===== src/rtl/fetch_queue.sv =====
// -----------------------------------------------------------------------------
// fetch_queue
//   Fetch stage. A PC walks instruction memory one read at a time over a
//   req/ack handshake. Each returned word is buffered together with its PC in
//   a DEPTH-entry queue, and the queue head is offered to decode through a
//   valid/ready handshake. A redirect flushes the queue and restarts fetch. If
//   the redirect arrives while a read is still outstanding, that read is
//   completed and its data thrown away. Freeze stops new reads from being
//   issued, but it does not cancel a read that is already outstanding.
//
// Ports
//   clk, rst        clock; synchronous active-low reset
//   imem_req/addr   read request and address (address held while req is high)
//   imem_ack/data   read completion and data
//   redirect(_pc)   flush and restart fetch at redirect_pc
//   freeze          suppress issue of new requests
//   inst_valid/inst/inst_pc/inc_pc   queue head presented to decode
//   inst_ready      decode takes the head this cycle
//   err             sticky PC-wrap error
//   count           queue occupancy
// -----------------------------------------------------------------------------
module fetch_queue #(
   parameter int          DATA_W   = 16,
   parameter int          ADDR_W   = 16,
   parameter int          DEPTH    = 4,
   parameter int unsigned RESET_PC = 0,
   parameter int          PC_INC   = 2,
   localparam int         PTR_W    = $clog2(DEPTH),
   localparam int         CNT_W    = PTR_W + 1
) (
   input  logic              clk,
   input  logic              rst,
   output logic              imem_req,
   output logic [ADDR_W-1:0] imem_addr,
   input  logic              imem_ack,
   input  logic [DATA_W-1:0] imem_data,
   input  logic              redirect,
   input  logic [ADDR_W-1:0] redirect_pc,
   input  logic              freeze,
   output logic              inst_valid,
   output logic [DATA_W-1:0] inst,
   output logic [ADDR_W-1:0] inst_pc,
   output logic [ADDR_W-1:0] inc_pc,
   input  logic              inst_ready,
   output logic              err,
   output logic [CNT_W-1:0]  count
);

   typedef enum logic [1:0] {S_IDLE, S_WAIT, S_DRAIN} state_t;

   state_t            r_state;
   logic [ADDR_W-1:0] r_pc;
   logic [ADDR_W-1:0] r_drain_pc;   // address of the read being discarded
   logic [PTR_W-1:0]  r_rd_ptr;
   logic [PTR_W-1:0]  r_wr_ptr;
   logic [CNT_W-1:0]  r_count;
   logic              r_err;
   logic [DATA_W-1:0] r_mem_data [DEPTH];
   logic [ADDR_W-1:0] r_mem_pc   [DEPTH];

   logic              w_req;
   logic              w_ack;
   logic              w_push;
   logic              w_pop;
   logic [ADDR_W:0]   w_pc_sum;

   // NOTE: every signal written in an always_comb gets a default first, so no
   // path through the block can leave it unassigned and infer a latch.
   always_comb begin
      w_req = 1'b1;
      if (r_state == S_IDLE)
         w_req = (r_count < CNT_W'(DEPTH)) && !freeze;
   end

   // Request and head-valid are forced low while reset is asserted, so any
   // read that was in flight when reset arrived is abandoned.
   assign imem_req   = rst && w_req;
   assign imem_addr  = (r_state == S_DRAIN) ? r_drain_pc : r_pc;
   assign inst_valid = rst && (r_count != '0);

   assign w_ack    = imem_req && imem_ack;
   assign w_push   = w_ack && (r_state != S_DRAIN) && !redirect;
   assign w_pop    = inst_valid && inst_ready && !redirect;
   // The extra top bit is the carry out of the PC add and feeds the wrap error.
   assign w_pc_sum = {1'b0, r_pc} + (ADDR_W+1)'(PC_INC);

   assign inst    = r_mem_data[r_rd_ptr];
   assign inst_pc = r_mem_pc[r_rd_ptr];
   assign inc_pc  = inst_pc + ADDR_W'(PC_INC);
   assign err     = r_err;
   assign count   = r_count;

   // NOTE: queue storage has no reset. Only the pointers and the count define
   // which entries are live, so resetting the array would add reset fan-out
   // without changing any behaviour.
   always_ff @(posedge clk) begin
      if (w_push) begin
         r_mem_data[r_wr_ptr] <= imem_data;
         r_mem_pc[r_wr_ptr]   <= r_pc;
      end
   end

   // NOTE: sequential state uses non-blocking assignments only, so every
   // right-hand side in this block sees the values from before the clock edge.
   always_ff @(posedge clk) begin
      if (!rst) begin
         r_state    <= S_IDLE;
         r_pc       <= ADDR_W'(RESET_PC);
         r_drain_pc <= ADDR_W'(RESET_PC);
         r_rd_ptr   <= '0;
         r_wr_ptr   <= '0;
         r_count    <= '0;
         r_err      <= 1'b0;
      end else if (redirect) begin
         r_count  <= '0;
         r_rd_ptr <= '0;
         r_wr_ptr <= '0;
         r_pc     <= redirect_pc;
         if (imem_req && !imem_ack) begin
            r_state <= S_DRAIN;
            // A second redirect while draining keeps the original read address.
            if (r_state != S_DRAIN)
               r_drain_pc <= r_pc;
         end else begin
            r_state <= S_IDLE;
         end
      end else begin
         case (r_state)
            S_IDLE:  if (imem_req && !imem_ack) r_state <= S_WAIT;
            S_WAIT:  if (imem_ack)              r_state <= S_IDLE;
            S_DRAIN: if (imem_ack)              r_state <= S_IDLE;
            default:                            r_state <= S_IDLE;
         endcase

         if (w_push) begin
            r_wr_ptr <= r_wr_ptr + PTR_W'(1);
            r_pc     <= w_pc_sum[ADDR_W-1:0];
            if (w_pc_sum[ADDR_W])
               r_err <= 1'b1;
         end
         if (w_pop)
            r_rd_ptr <= r_rd_ptr + PTR_W'(1);

         r_count <= r_count + CNT_W'(w_push) - CNT_W'(w_pop);
      end
   end

endmodule


===== config.mk =====
export PLATFORM = asap7
export DESIGN_NAME = fetch_queue
export DESIGN_NICKNAME = d
export VERILOG_FILES = /design/src/rtl/fetch_queue.sv
export SDC_FILE = /design/constraint.sdc
export NUM_CORES = 1
export LEC_CHECK = 0
export ABC_AREA = 0
export BUFFER_PORTS_ARGS = -buffer_cell BUFx2_ASAP7_75t_R
export CAP_MARGIN = 10
export CORE_MARGIN = 2.5
export CORE_UTILIZATION = 41
export CORNER = BC
export DETAILED_ROUTE_END_ITERATION = 7
export HOLD_SLACK_MARGIN = 2.0
export PLACE_DENSITY = 0.72
export SYNTH_ARGS = -nofsm -noshare
export SYNTH_HDL_FRONTEND = slang
export SYNTH_SLANG_ARGS = --single-unit

===== constraint.sdc =====
# times in ps, capacitances in fF
create_clock -name clk -period 549 [get_ports clk]
set_input_delay 109.8 -clock clk [delete_from_list [all_inputs] [get_ports clk]]
set_output_delay 109.8 -clock clk [all_outputs]
set_load 2 [all_outputs]

# After elaboration in Yosys (flattened, before gate mapping)
# Memories as Yosys holds them, arrays and structs flattened. A register that Yosys moved wholly into a read port is not among the register bits.
# Index checks and enable logic that the tools add are counted.
# Widths: inputs -> output; s select.
# totals
reg_bits	42
ram_bits	128
elab_cells	58
mem_count	2
# mem_list
memory	depth	word_bits	rd	rd_ports_with_merged_regs	wr	line_no	rtl
r_mem_data	4	16	1	1	1	58	logic [DATA_W-1:0] r_mem_data [DEPTH];
r_mem_pc	4	16	1	1	1	59	logic [ADDR_W-1:0] r_mem_pc [DEPTH];
# classes
add_sub_neg	6
magnitude_cmp	1
n_eq_ne	5
muxes	15
bitwise_logic	2
reduce_logical	20
# ops
op	n
$mux 16	3
$add 16x2->17 const B	1
$add 16x2->16 const B	1
$mux 2	8
$logic_and 1x1->1	9
$reduce_and 3->1	2
$add 2x1->2 const B	2
$pmux 2 s2	1
$reduce_or 2->1	2
$add 3x1->3	1
$logic_not 1->1	3
$lt 3x3->1 const B	1
$mux 1	3
$ne 3x1->1 const B	1
$ne 3x2->1 const B	1
$reduce_bool 3->1	1
$sub 3x1->3	1
$eq 2x1->1 const B	1
$eq 2x2->1 const B	1
$logic_not 2->1	1
$ne 2x2->1 const B	1
$not 1->1	2
$reduce_and 2->1	1
$reduce_bool 2->1	1

# Longest topological paths before layout
# Gate-level depths: netlist of the first run.
# logic_depth
depth_word	9
depth_mapped	10
depth_no_buf	9

# Worst setup path before layout of the first run
# OpenSTA, ideal clock, no wires.
# synth_path
kind	in2reg
startpoint	in rst
endpoint	reg r_count[2], in the netlist count[2]
setup_time_ps	15.0
arrival_time_ps	309.5
setup_slack_ps	224.4
stages	10
path_cell_list	BUFx3 INVx1 OR5x1 BUFx3 XNOR2x2 NOR2x1 FAx1 XNOR2x2 XNOR2x2 AND2x2
# synth_via
elab_chain_cells	6
word_cells_on_any_way	11
# synth_lines
element	line_no	rtl
from (decl)	32	input logic rst,
$logic_and 1x1->1	77	assign imem_req = rst && w_req;
$logic_and 1x1->1	81	assign w_ack = imem_req && imem_ack;
$logic_and 1x1->1 (2 in series)	82	assign w_push = w_ack && (r_state != S_DRAIN) && !redirect;
$add 3x1->3	144	r_count <= r_count + CNT_W'(w_push) - CNT_W'(w_pop);
$sub 3x1->3	144	
to (signal assigned)	144	
to (decl)	56	logic [CNT_W-1:0] r_count;
# Several ways; a longest one is shown, not always the timed one.
# A chain may end at the register's enable or synchronous reset.

==> results.py, run 1 <==
metrics = {
    "global_routing": {
        "grt_max_degree": 63,
        "grt_pass1_wl_mm": 3.86,
        "grt_usage": 0.0592,
        "grt_pass1_vias": 7391,
        "grt-ovfl-total": 0,
    },
    "floorplanning": {
        "die_area_um2": 502,
        "core_area_um2": 295,
        "start_util": 0.421,
        "die_w_um": 22.4,
        "rows": 63,
        "pin_count": 108,
        "dieHeight_um": 22.4,
    },
    "worst_setup_path": {
        "critPathRequiredTime_ps": 439,
        "startpoint_type": "flop",
        "critPathCaptureType": "primary output",
        "critical_path_class": "flop to primary output",
        "path_max_fanout": 62,
        "worstPathArrival_ps": 381,
    },
    "sta": {
        "report.final.hold_viol_count": 0,
        "rsz0062_at_grt": "no",
        "fin_setup_tns_ps": 0,
        "fin_crit_sh": 0.894,
        "tightest_slew_ps": 198,
        "fmax_ghz": 2.04,
        "relSlewSlack": 0.382,
        "clock_skew_ps": 4.49,
        "fin_crit_ps": 491,
        "report.final.slew_viol_count": 0,
        "finalSetupViolCount": 0,
    },
    "clock_network": {
        "cts_tree": "built",
        "cts_hold_buf": 0,
        "path_clk_slew_ps": 14,
        "cts.sinks": 172,
        "cts-resized-gates": 0,
        "numCtsBuffers": 17,
        "clk_path_buf_depth": 2,
        "postCtsSetupBuffers": 0,
        "clk_latency_ps": 63,
        "cts_max_level": 4,
        "cts_root_buf": "BUFx4",
    },
    "power": {
        "ir_drop_v": 0.00275,
        "power.leakage_nw": 91.2,
        "powerDensity_mw_per_mm2": 9180,
    },
    "final_layout": {
        "fillers": 1452,
        "drive_above_1_share": 0.355,
        "area_growth_pct": 8.87,
        "finalNetCount": 1077,
        "antenna_cells": 0,
        "final_util": 0.458,
    },
    "logic_synthesis": {
        "synthCells": 993,
        "synth_common_cells": "172 x DFFHQNx1, 121 x AO21x1, 114 x NAND2x1",
        "syn_avg_cell_area_um2": 0.125,
        "synth_area_leaders": "DFFHQNx1 40%, AO21x1 8.5%, NAND2x1 8.0%, OA211x2 5.7%, AND2x2 5.2%",
        "synth_seq_cells": 172,
        "netlist_area_um2": 124,
        "yosysTopAreaCell": "DFFHQNx1",
        "yosys.cell_count.top_type": "DFFHQNx1",
        "synth_warnings": 1,
        "synth_comb_area_leader": "compound AO/OA/AOI/OAI gates",
        "ys_seq_area_frac": 0.404,
        "synthAdderAreaFrac": 0.00164,
        "syn_nets": 1032,
        "synth.distinct_cells": 35,
        "async_reset_ff_frac": 0,
        "synthXorXnorAreaFrac": 0.0252,
        "synth_compound_area_frac": 0.244,
        "synthFlopType": "DFFHQNx1",
        "synth-simple-area-share": 0.230,
        "synth_top_area_share": 0.404,
    },
    "drt": {
        "vias_per_cell": 6.78,
        "drc": 0,
        "totalWireLength_mm": 2.47,
        "vias": 7980,
        "drtIter0Drc": 187,
        "drt.antenna.violating_nets": 0,
        "dr.pass1.iters": 4,
        "wl_per_cell_um": 2.10,
    },
    "placed_design": {
        "hpwlAfterDp_mm": 1.76,
        "gp_congestion": 0.528,
        "io_buffers": 107,
    },
    "hold_path": {
        "hp-class": "flop to flop",
    },
    "run": {
        "maxCapViolCount": 0,
    },
    "outcome": {
        "status": "completed",
    },
}
-- registers in the layout, indices dropped and copies added, names as in the netlist, named ones only --
name / count
r_mem_data: 64
r_pc: 16
count: 3
r_drain_pc: 16
r_wr_ptr: 2
r_rd_ptr: 2
r_state: 2
r_mem_pc: 64
err: 1
-- cell type report --
type / count / area (um^2) / area share
Clock buffer: 21 / 4.43 / 0.0328
Clock inverter: 11 / 1.78 / 0.0132
Inverter: 99 / 4.36 / 0.0323
Multi-Input combinational cell: 633 / 62.1 / 0.460
Sequential cell: 172 / 50.2 / 0.371
Tap cell: 126 / 3.67 / 0.0272
Timing Repair Buffer: 115 / 8.62 / 0.0637
-- per-stage QoR --
stage               area, um^2  setup WS, ps  instances  total power [mW]  hold slack (ps)
finish                     135          58.2       1177              1.24             36.6
global route               135          46.2       1177              1.27             38.4
CTS                        135          63.4       1177              1.25             36.9
detailed placement         129           128       1145             0.816             36.5
global placement           129           133       1145             0.814             37.3
floorplan                  124           224        993             0.753             35.3
-- cell usage in the layout (no fill, tap or decap), types with 3 or more instances in the layout --
cell,count
XOR2x2,6
AND2x2,74
XOR2x1,6
OR3x1,9
AO22x1,3
BUFx2,108
INVx5,4
AND4x1,5
BUFx3,6
OR2x2,11
NAND2x1,114
AND3x1,21
OA211x2,61
XNOR2x2,7
AO32x1,6
DFFHQNx1,171
AO21x1,121
OR4x1,5
INVx1,97
AOI21x1,40
BUFx10,16
NOR2x1,73
OA21x2,57
OAI21x1,4
-- worst max-delay path, stage by stage (launching register included) --
cell and delay, ps:
DFFHQNx3 101, BUFx3 52, NAND2x1 13, OA211x2 20
AO21x1 23, AND4x1 25, AND3x1 24, XOR2x1 17
BUFx2 17
-- logic make-up (layout without fill, tap and decap cells) --
group | Yosys count | in the layout
XOR/XNOR | 19 | 19
AND/OR/NAND/NOR | 318 | 318
flip-flops | 172 | 172
adder cells (fa/ha/maj) | 1 | 1
buffers and inverters | 188 | 246
AO/OA/AOI/OAI | 295 | 295
-- power by group --
group	switching [mW]	internal, mW	total, mW
logic	0.112	0.129	0.242
clock network	0.202	0.243	0.445
registers	0.0273	0.527	0.554
total	0.341	0.899	1.24
-- path summary, 6_finish.rpt --
kind / cells after the start / slack, ps / startpoint / endpoint
worst max-delay path: 8 / 58 / flop / inc_pc[15]
worst min register to register: 1 / 37 / err$_SDFFE_PN0P_ / err$_SDFFE_PN0P_
worst min-delay path: 1 / 37 / err$_SDFFE_PN0P_ / err$_SDFFE_PN0P_
worst max register to register: 8 / 225 / r_state[1]$_SDFFE_PN0P_ / r_mem_data[1][12]$_DFFE_PP_
-- metal layers --
metal / up-vias / part of all wire / wire [um] / track usage
M7: - / 0 / 0 / 0
M6: 0 / 0 / 0 / 0
M1: 3321 / - / - / -
M5: 0 / 0.035 / 86 / 0.0170
M2: 4229 / 0.41 / 1020 / 0.130
M4: 80 / 0.088 / 218 / 0.0254
M3: 350 / 0.46 / 1140 / 0.116
Note: power is estimated with default switching activity, not from simulation.
==> run 2, diff against run 1 <==
--- a/config.mk
+++ b/config.mk
@@ -14,6 +14,7 @@
 export DETAILED_ROUTE_END_ITERATION = 7
 export HOLD_SLACK_MARGIN = 2.0
 export PLACE_DENSITY = 0.72
+export REMOVE_ABC_BUFFERS = 1
 export SYNTH_ARGS = -nofsm -noshare
 export SYNTH_HDL_FRONTEND = slang
 export SYNTH_SLANG_ARGS = --single-unit
==> run 2 against run 1 <==
  * Via count increased by 2.6%
  * Clock-buffer cell count increased by 1
  * Power increased by 1.9%
  * Highest routed layer unchanged
  * Fmax decreased by 2.5%
  * Clock skew increased by 4.4 ps
  * Flip-flop and latch count unchanged
  * Combinational power about the same
==> results.py, run 2 (same netlist as run 1, synthesis figures left out) <==
metrics = {
    "outcome": {
        "status": "completed",
    },
    "sta": {
        "relSlewSlack": 0.381,
        "clock_skew_ps": 8.92,
        "fmax_ghz": 1.99,
        "fin_crit_ps": 503,
        "rsz0062_at_grt": "no",
        "report.final.slew_viol_count": 0,
        "whs_ps": 37.4,
        "fin_crit_sh": 0.917,
        "finalSetupViolCount": 0,
        "report.final.hold_viol_count": 0,
        "tightest_slew_ps": 198,
    },
    "drt": {
        "vias_per_cell": 6.95,
        "drtIter0Drc": 122,
        "drt.antenna.violating_nets": 0,
        "wl_m2_mm": 1.05,
        "drc": 0,
        "wl_m4_um": 322,
        "wl_per_cell_um": 2.14,
        "dr.pass1.iters": 4,
        "dr_wl_m3_mm": 1.09,
        "vias": 8188,
        "totalWireLength_mm": 2.52,
    },
    "worst_setup_path": {
        "worstRegToRegCells": 9,
        "path_max_fanout": 53,
        "startpoint_type": "flop",
        "reg2reg_from": "r_state[0]$_SDFFE_PN0P_",
        "r2r_end": "count[2]$_SDFF_PP0_",
        "critPathCaptureType": "primary output",
        "critical_path_class": "flop to primary output",
        "worstPathArrival_ps": 393,
        "r2r_slack_ps": 260,
        "critPathRequiredTime_ps": 439,
    },
    "clock_network": {
        "cts_tree": "built",
        "cts_root_buf": "BUFx4",
        "clk_latency_ps": 68,
        "cts-resized-gates": 0,
        "numCtsBuffers": 17,
        "cts.sinks": 172,
        "path_clk_slew_ps": 14,
        "cts_hold_buf": 0,
        "clk_path_buf_depth": 2,
        "cts_max_level": 4,
        "postCtsSetupBuffers": 0,
    },
    "global_routing": {
        "grt_pass1_wl_mm": 3.86,
        "grt_usage": 0.0594,
        "grt_pass1_vias": 7260,
        "grt-ovfl-total": 0,
        "grt_max_degree": 55,
    },
    "power": {
        "report.power.total_mw": 1.26,
        "power.leakage_nw": 91.8,
        "powerDensity_mw_per_mm2": 9320,
        "ir_drop_v": 0.00293,
    },
    "placed_design": {
        "io_buffers": 107,
        "hpwlAfterDp_mm": 1.75,
        "gp_congestion": 0.519,
    },
    "floorplanning": {
        "dieHeight_um": 22.4,
        "rows": 63,
        "pin_count": 108,
        "die_w_um": 22.4,
        "die_area_um2": 502,
        "start_util": 0.421,
        "core_area_um2": 295,
    },
    "final_layout": {
        "layout_commonest_cell": "DFFHQNx1",
        "area_growth_pct": 9.22,
        "finalNetCount": 1078,
        "final_cell_mix": "171 x DFFHQNx1, 121 x AO21x1, 114 x NAND2x1",
        "fillers": 1453,
        "drive_above_1_share": 0.356,
        "reg_top3": "r_mem_data x64, r_mem_pc x64",
        "antenna_cells": 0,
    },
    "run": {
        "maxCapViolCount": 0,
    },
    "hold_path": {
        "hold_depth": 1,
        "holdCritStartpoint": "r_mem_pc[1][5]$_DFFE_PP_",
        "hp-class": "flop to flop",
        "hold-path-endpoint": "r_mem_pc[1][5]$_DFFE_PP_",
    },
}
run 2: cell types whose count changed in the layout (fill, tap and decap cells not counted):
cell          previous run  this run
BUFx12                   0         2
BUFx4f                   1         0
BUFx6f                   2         3
CKINVDCx5p33             2         1
CKINVDCx6p67             1         2
INVx5                    4         2
INVx6                    2         3
run 2: worst max path at each step:
stage	cells past startpoint	startpoint	end	slack [ps]
floorplan	5	flop	inc_pc[11]	-70
global placement	9	rst	count[2]$_SDFF_PP0_	135
detailed placement	9	rst	count[2]$_SDFF_PP0_	131
CTS	8	flop	inc_pc[15]	66
global route	8	flop	inc_pc[15]	33
finish	8	flop	inc_pc[15]	46
run 2: metal layers:
metal  vias to the layer above  track usage  share of wire
M7                           -            0              0
M3                         388        0.106           0.43
M2                        4423        0.135           0.42
M1                        3322            -              -
M5                           0       0.0130          0.022
M6                           0            0              0
M4                          55       0.0376           0.13
run 2: through the flow:
stage / cells / setup TNS [ps] / setup slack (ps) / util / cell area [um^2]
finish: 1178 / 0 / 45.7 / 0.460 / 136
floorplan: 904 / -637 / -70.4 / - / 117
detailed placement: 1146 / 0 / 131 / 0.438 / 129
global placement: 1146 / 0 / 135 / 0.438 / 129
CTS: 1178 / 0 / 66.4 / 0.460 / 136
global route: 1178 / 0 / 32.6 / 0.460 / 136
run 2: layout make-up:
| type | count | area, um^2 | share of cell area |
|---|---|---|---|
| inverters | 99 | 4.36 | 0.0321 |
| repair buffers | 116 | 8.76 | 0.0646 |
| multi-input cells | 633 | 62.1 | 0.458 |
| flip-flops and latches | 172 | 50.2 | 0.370 |
| clock inverters | 10 | 1.72 | 0.0127 |
| clock buffers | 22 | 4.78 | 0.0353 |
| well taps | 126 | 3.67 | 0.0271 |
run 2: report_power, final:
group          internal (mW)  leakage [nW]  total (mW)  switching, mW
combinational          0.129          60.5       0.242          0.113
sequential             0.526          25.8       0.554         0.0273
clock                  0.263          5.50       0.467          0.204
run 2: worst max-delay path, stage by stage, from the launching register on:
cell and delay (ps):
DFFHQNx3 97, BUFx6f 39, NAND2x1 17, OA211x2 23, OA222x2 33, AND4x1 23
AND3x1 21, XOR2x1 16, BUFx2 16
==> run 3, diff against run 2 <==
==> constraint.sdc (replaced) <==
# times in ps, capacitances in fF
create_clock -name clk -period 549 [get_ports clk]
set_input_delay 82.35 -clock clk [delete_from_list [all_inputs] [get_ports clk]]
set_output_delay 82.35 -clock clk [all_outputs]
set_load 2 [all_outputs]
==> run 3 against run 2 <==
  * First-iteration DRC count grew 61%
  * Critical endpoint unchanged
  * Register-to-register slack lost 7 ps
  * Highest routed layer unchanged
  * Worst hold slack lost 4.8 ps
==> results.py, run 3 (same netlist as run 1, synthesis figures left out) <==
metrics = {
    "clock_network": {
        "cts.sinks": 172,
        "cts_max_level": 4,
        "cts_hold_buf": 0,
        "clk_path_buf_depth": 2,
        "cts-resized-gates": 0,
        "cts_root_buf": "BUFx4",
        "postCtsSetupBuffers": 0,
        "numCtsBuffers": 17,
        "path_clk_slew_ps": 14,
        "cts_tree": "built",
        "clk_latency_ps": 64,
    },
    "sta": {
        "relSlewSlack": 0.373,
        "report.final.hold_viol_count": 0,
        "clock_skew_ps": 5.24,
        "finalSetupViolCount": 0,
        "tightest_slew_ps": 201,
        "setup_ws_ps": 80.7,
        "fmax_ghz": 2.14,
        "fin_crit_ps": 468,
        "whs_ps": 32.6,
        "fin_crit_sh": 0.853,
        "report.final.slew_viol_count": 0,
        "rsz0062_at_grt": "no",
    },
    "worst_setup_path": {
        "path_max_fanout": 65,
        "critPathMaxStageDelay_ps": 107,
        "crit_path_cell_trace": "BUFx3 > OA211x2 > OA222x2 > AND4x1 > AND3x1 > XOR2x1 > BUFx2",
        "critPathCaptureType": "primary output",
        "worstRegToRegCells": 7,
        "reg2reg_from": "r_state[0]$_SDFFE_PN0P_",
        "critPathRequiredTime_ps": 467,
        "slowest_stage": "DFFHQNx3",
        "critical_path_class": "flop to primary output",
        "startpoint_type": "flop",
        "r2r_slack_ps": 253,
        "worstPathArrival_ps": 386,
        "r2r_end": "r_mem_data[1][7]$_DFFE_PP_",
    },
    "placed_design": {
        "place_ws_ps": 154,
        "hpwlAfterDp_mm": 1.76,
        "placed_cells": 1145,
        "io_buffers": 107,
        "dpl_cell_area_um2": 129,
        "gp_congestion": 0.527,
    },
    "floorplanning": {
        "rows": 63,
        "pin_count": 108,
        "die_w_um": 22.4,
        "die_area_um2": 502,
        "start_util": 0.421,
        "dieHeight_um": 22.4,
        "core_area_um2": 295,
    },
    "drt": {
        "dr.pass1.iters": 4,
        "drtIter0Drc": 196,
        "drc": 0,
        "vias": 8154,
        "drt.antenna.violating_nets": 0,
        "totalWireLength_mm": 2.53,
        "vias_per_cell": 6.93,
        "wl_per_cell_um": 2.15,
    },
    "global_routing": {
        "grt_pass1_wl_mm": 3.92,
        "grt_usage": 0.0599,
        "grt-ovfl-total": 0,
        "grt_pass1_vias": 7471,
        "grt_max_degree": 66,
    },
    "final_layout": {
        "stdcell_count": 1177,
        "regArea_um2": 50.2,
        "antenna_cells": 0,
        "layout_commonest_cell": "DFFHQNx1",
        "drive_above_1_share": 0.355,
        "reg_top3": "r_mem_data x64, r_mem_pc x64",
        "finalNetCount": 1077,
        "final_cell_mix": "171 x DFFHQNx1, 121 x AO21x1, 114 x NAND2x1",
        "area_growth_pct": 8.46,
        "finalInstanceArea_um2": 135,
        "multi_input_area_um2": 62.1,
        "fillers": 1480,
    },
    "outcome": {
        "status": "completed",
    },
    "hold_path": {
        "holdCritStartpoint": "redirect_pc[4]",
        "hp-class": "input port to flop",
        "hold-path-endpoint": "r_pc[4]$_SDFFE_PN0P_",
        "hold_depth": 2,
    },
    "run": {
        "maxCapViolCount": 0,
    },
    "power": {
        "power.leakage_nw": 90.6,
        "ir_drop_v": 0.00275,
        "powerDensity_mw_per_mm2": 8990,
        "report.power.total_mw": 1.21,
    },
}
[run 3: cell count changes in the layout (fill, tap and decap cells not counted)]
cell | previous run | this run
BUFx4f | 0 | 1
BUFx24 | 2 | 0
INVx6 | 3 | 2
INVx5 | 2 | 5
BUFx6f | 3 | 2
BUFx12 | 2 | 1
[run 3: worst max-delay path: cells and delay by family (launching register included)]
kind | cells | cell delay, ps
AOI/OAI and AO/OA | 2 | 65
and+or+nand+nor | 2 | 45
buffers and inverters | 2 | 69
DFF | 1 | 107
xor gates and xnor gates | 1 | 16
[run 3: worst max-delay path by stage]
stage	from	endpoint	slack [ps]	depth (start not counted)
2_1_floorplan	flop	inc_pc[11]	-43	5
6_report	flop	inc_pc[15]	81	7
3_5_place_dp	flop	inc_pc[15]	154	7
3_3_place_gp	flop	inc_pc[15]	155	7
4_1_cts	flop	inc_pc[15]	85	7
5_1_grt	flop	inc_pc[15]	69	7
[run 3: layout make-up]
type,count,area share
sequential,172,0.373
multi-input combinational,633,0.461
inverter,99,0.0324
clock inverter,12,0.0142
tap,126,0.0273
clock buffer,20,0.0282
timing repair buffer,115,0.0640
[run 3: layer usage]
layer / up-vias / global-route usage / share of wire / wire length, um
M7: - / 0 / 0 / 0
M6: 0 / 0 / 0 / 0
M2: 4383 / 0.139 / 0.42 / 1070
M5: 0 / 0.0140 / 0.024 / 60
M4: 53 / 0.0337 / 0.12 / 300
M1: 3318 / - / - / -
M3: 400 / 0.107 / 0.43 / 1100
[run 3: stage by stage]
stage	utilization	TNS [ps]
5_1_grt	0.457	0
2_1_floorplan	-	-343
6_report	0.457	0
3_5_place_dp	0.437	0
4_1_cts	0.457	0
3_3_place_gp	0.437	0
[run 3: power breakdown]
group | internal (mW) | total [mW] | switching [mW]
Sequential | 0.526 | 0.554 | 0.0272
Combinational | 0.129 | 0.244 | 0.115
Clock | 0.209 | 0.413 | 0.204
Total | 0.864 | 1.21 | 0.346
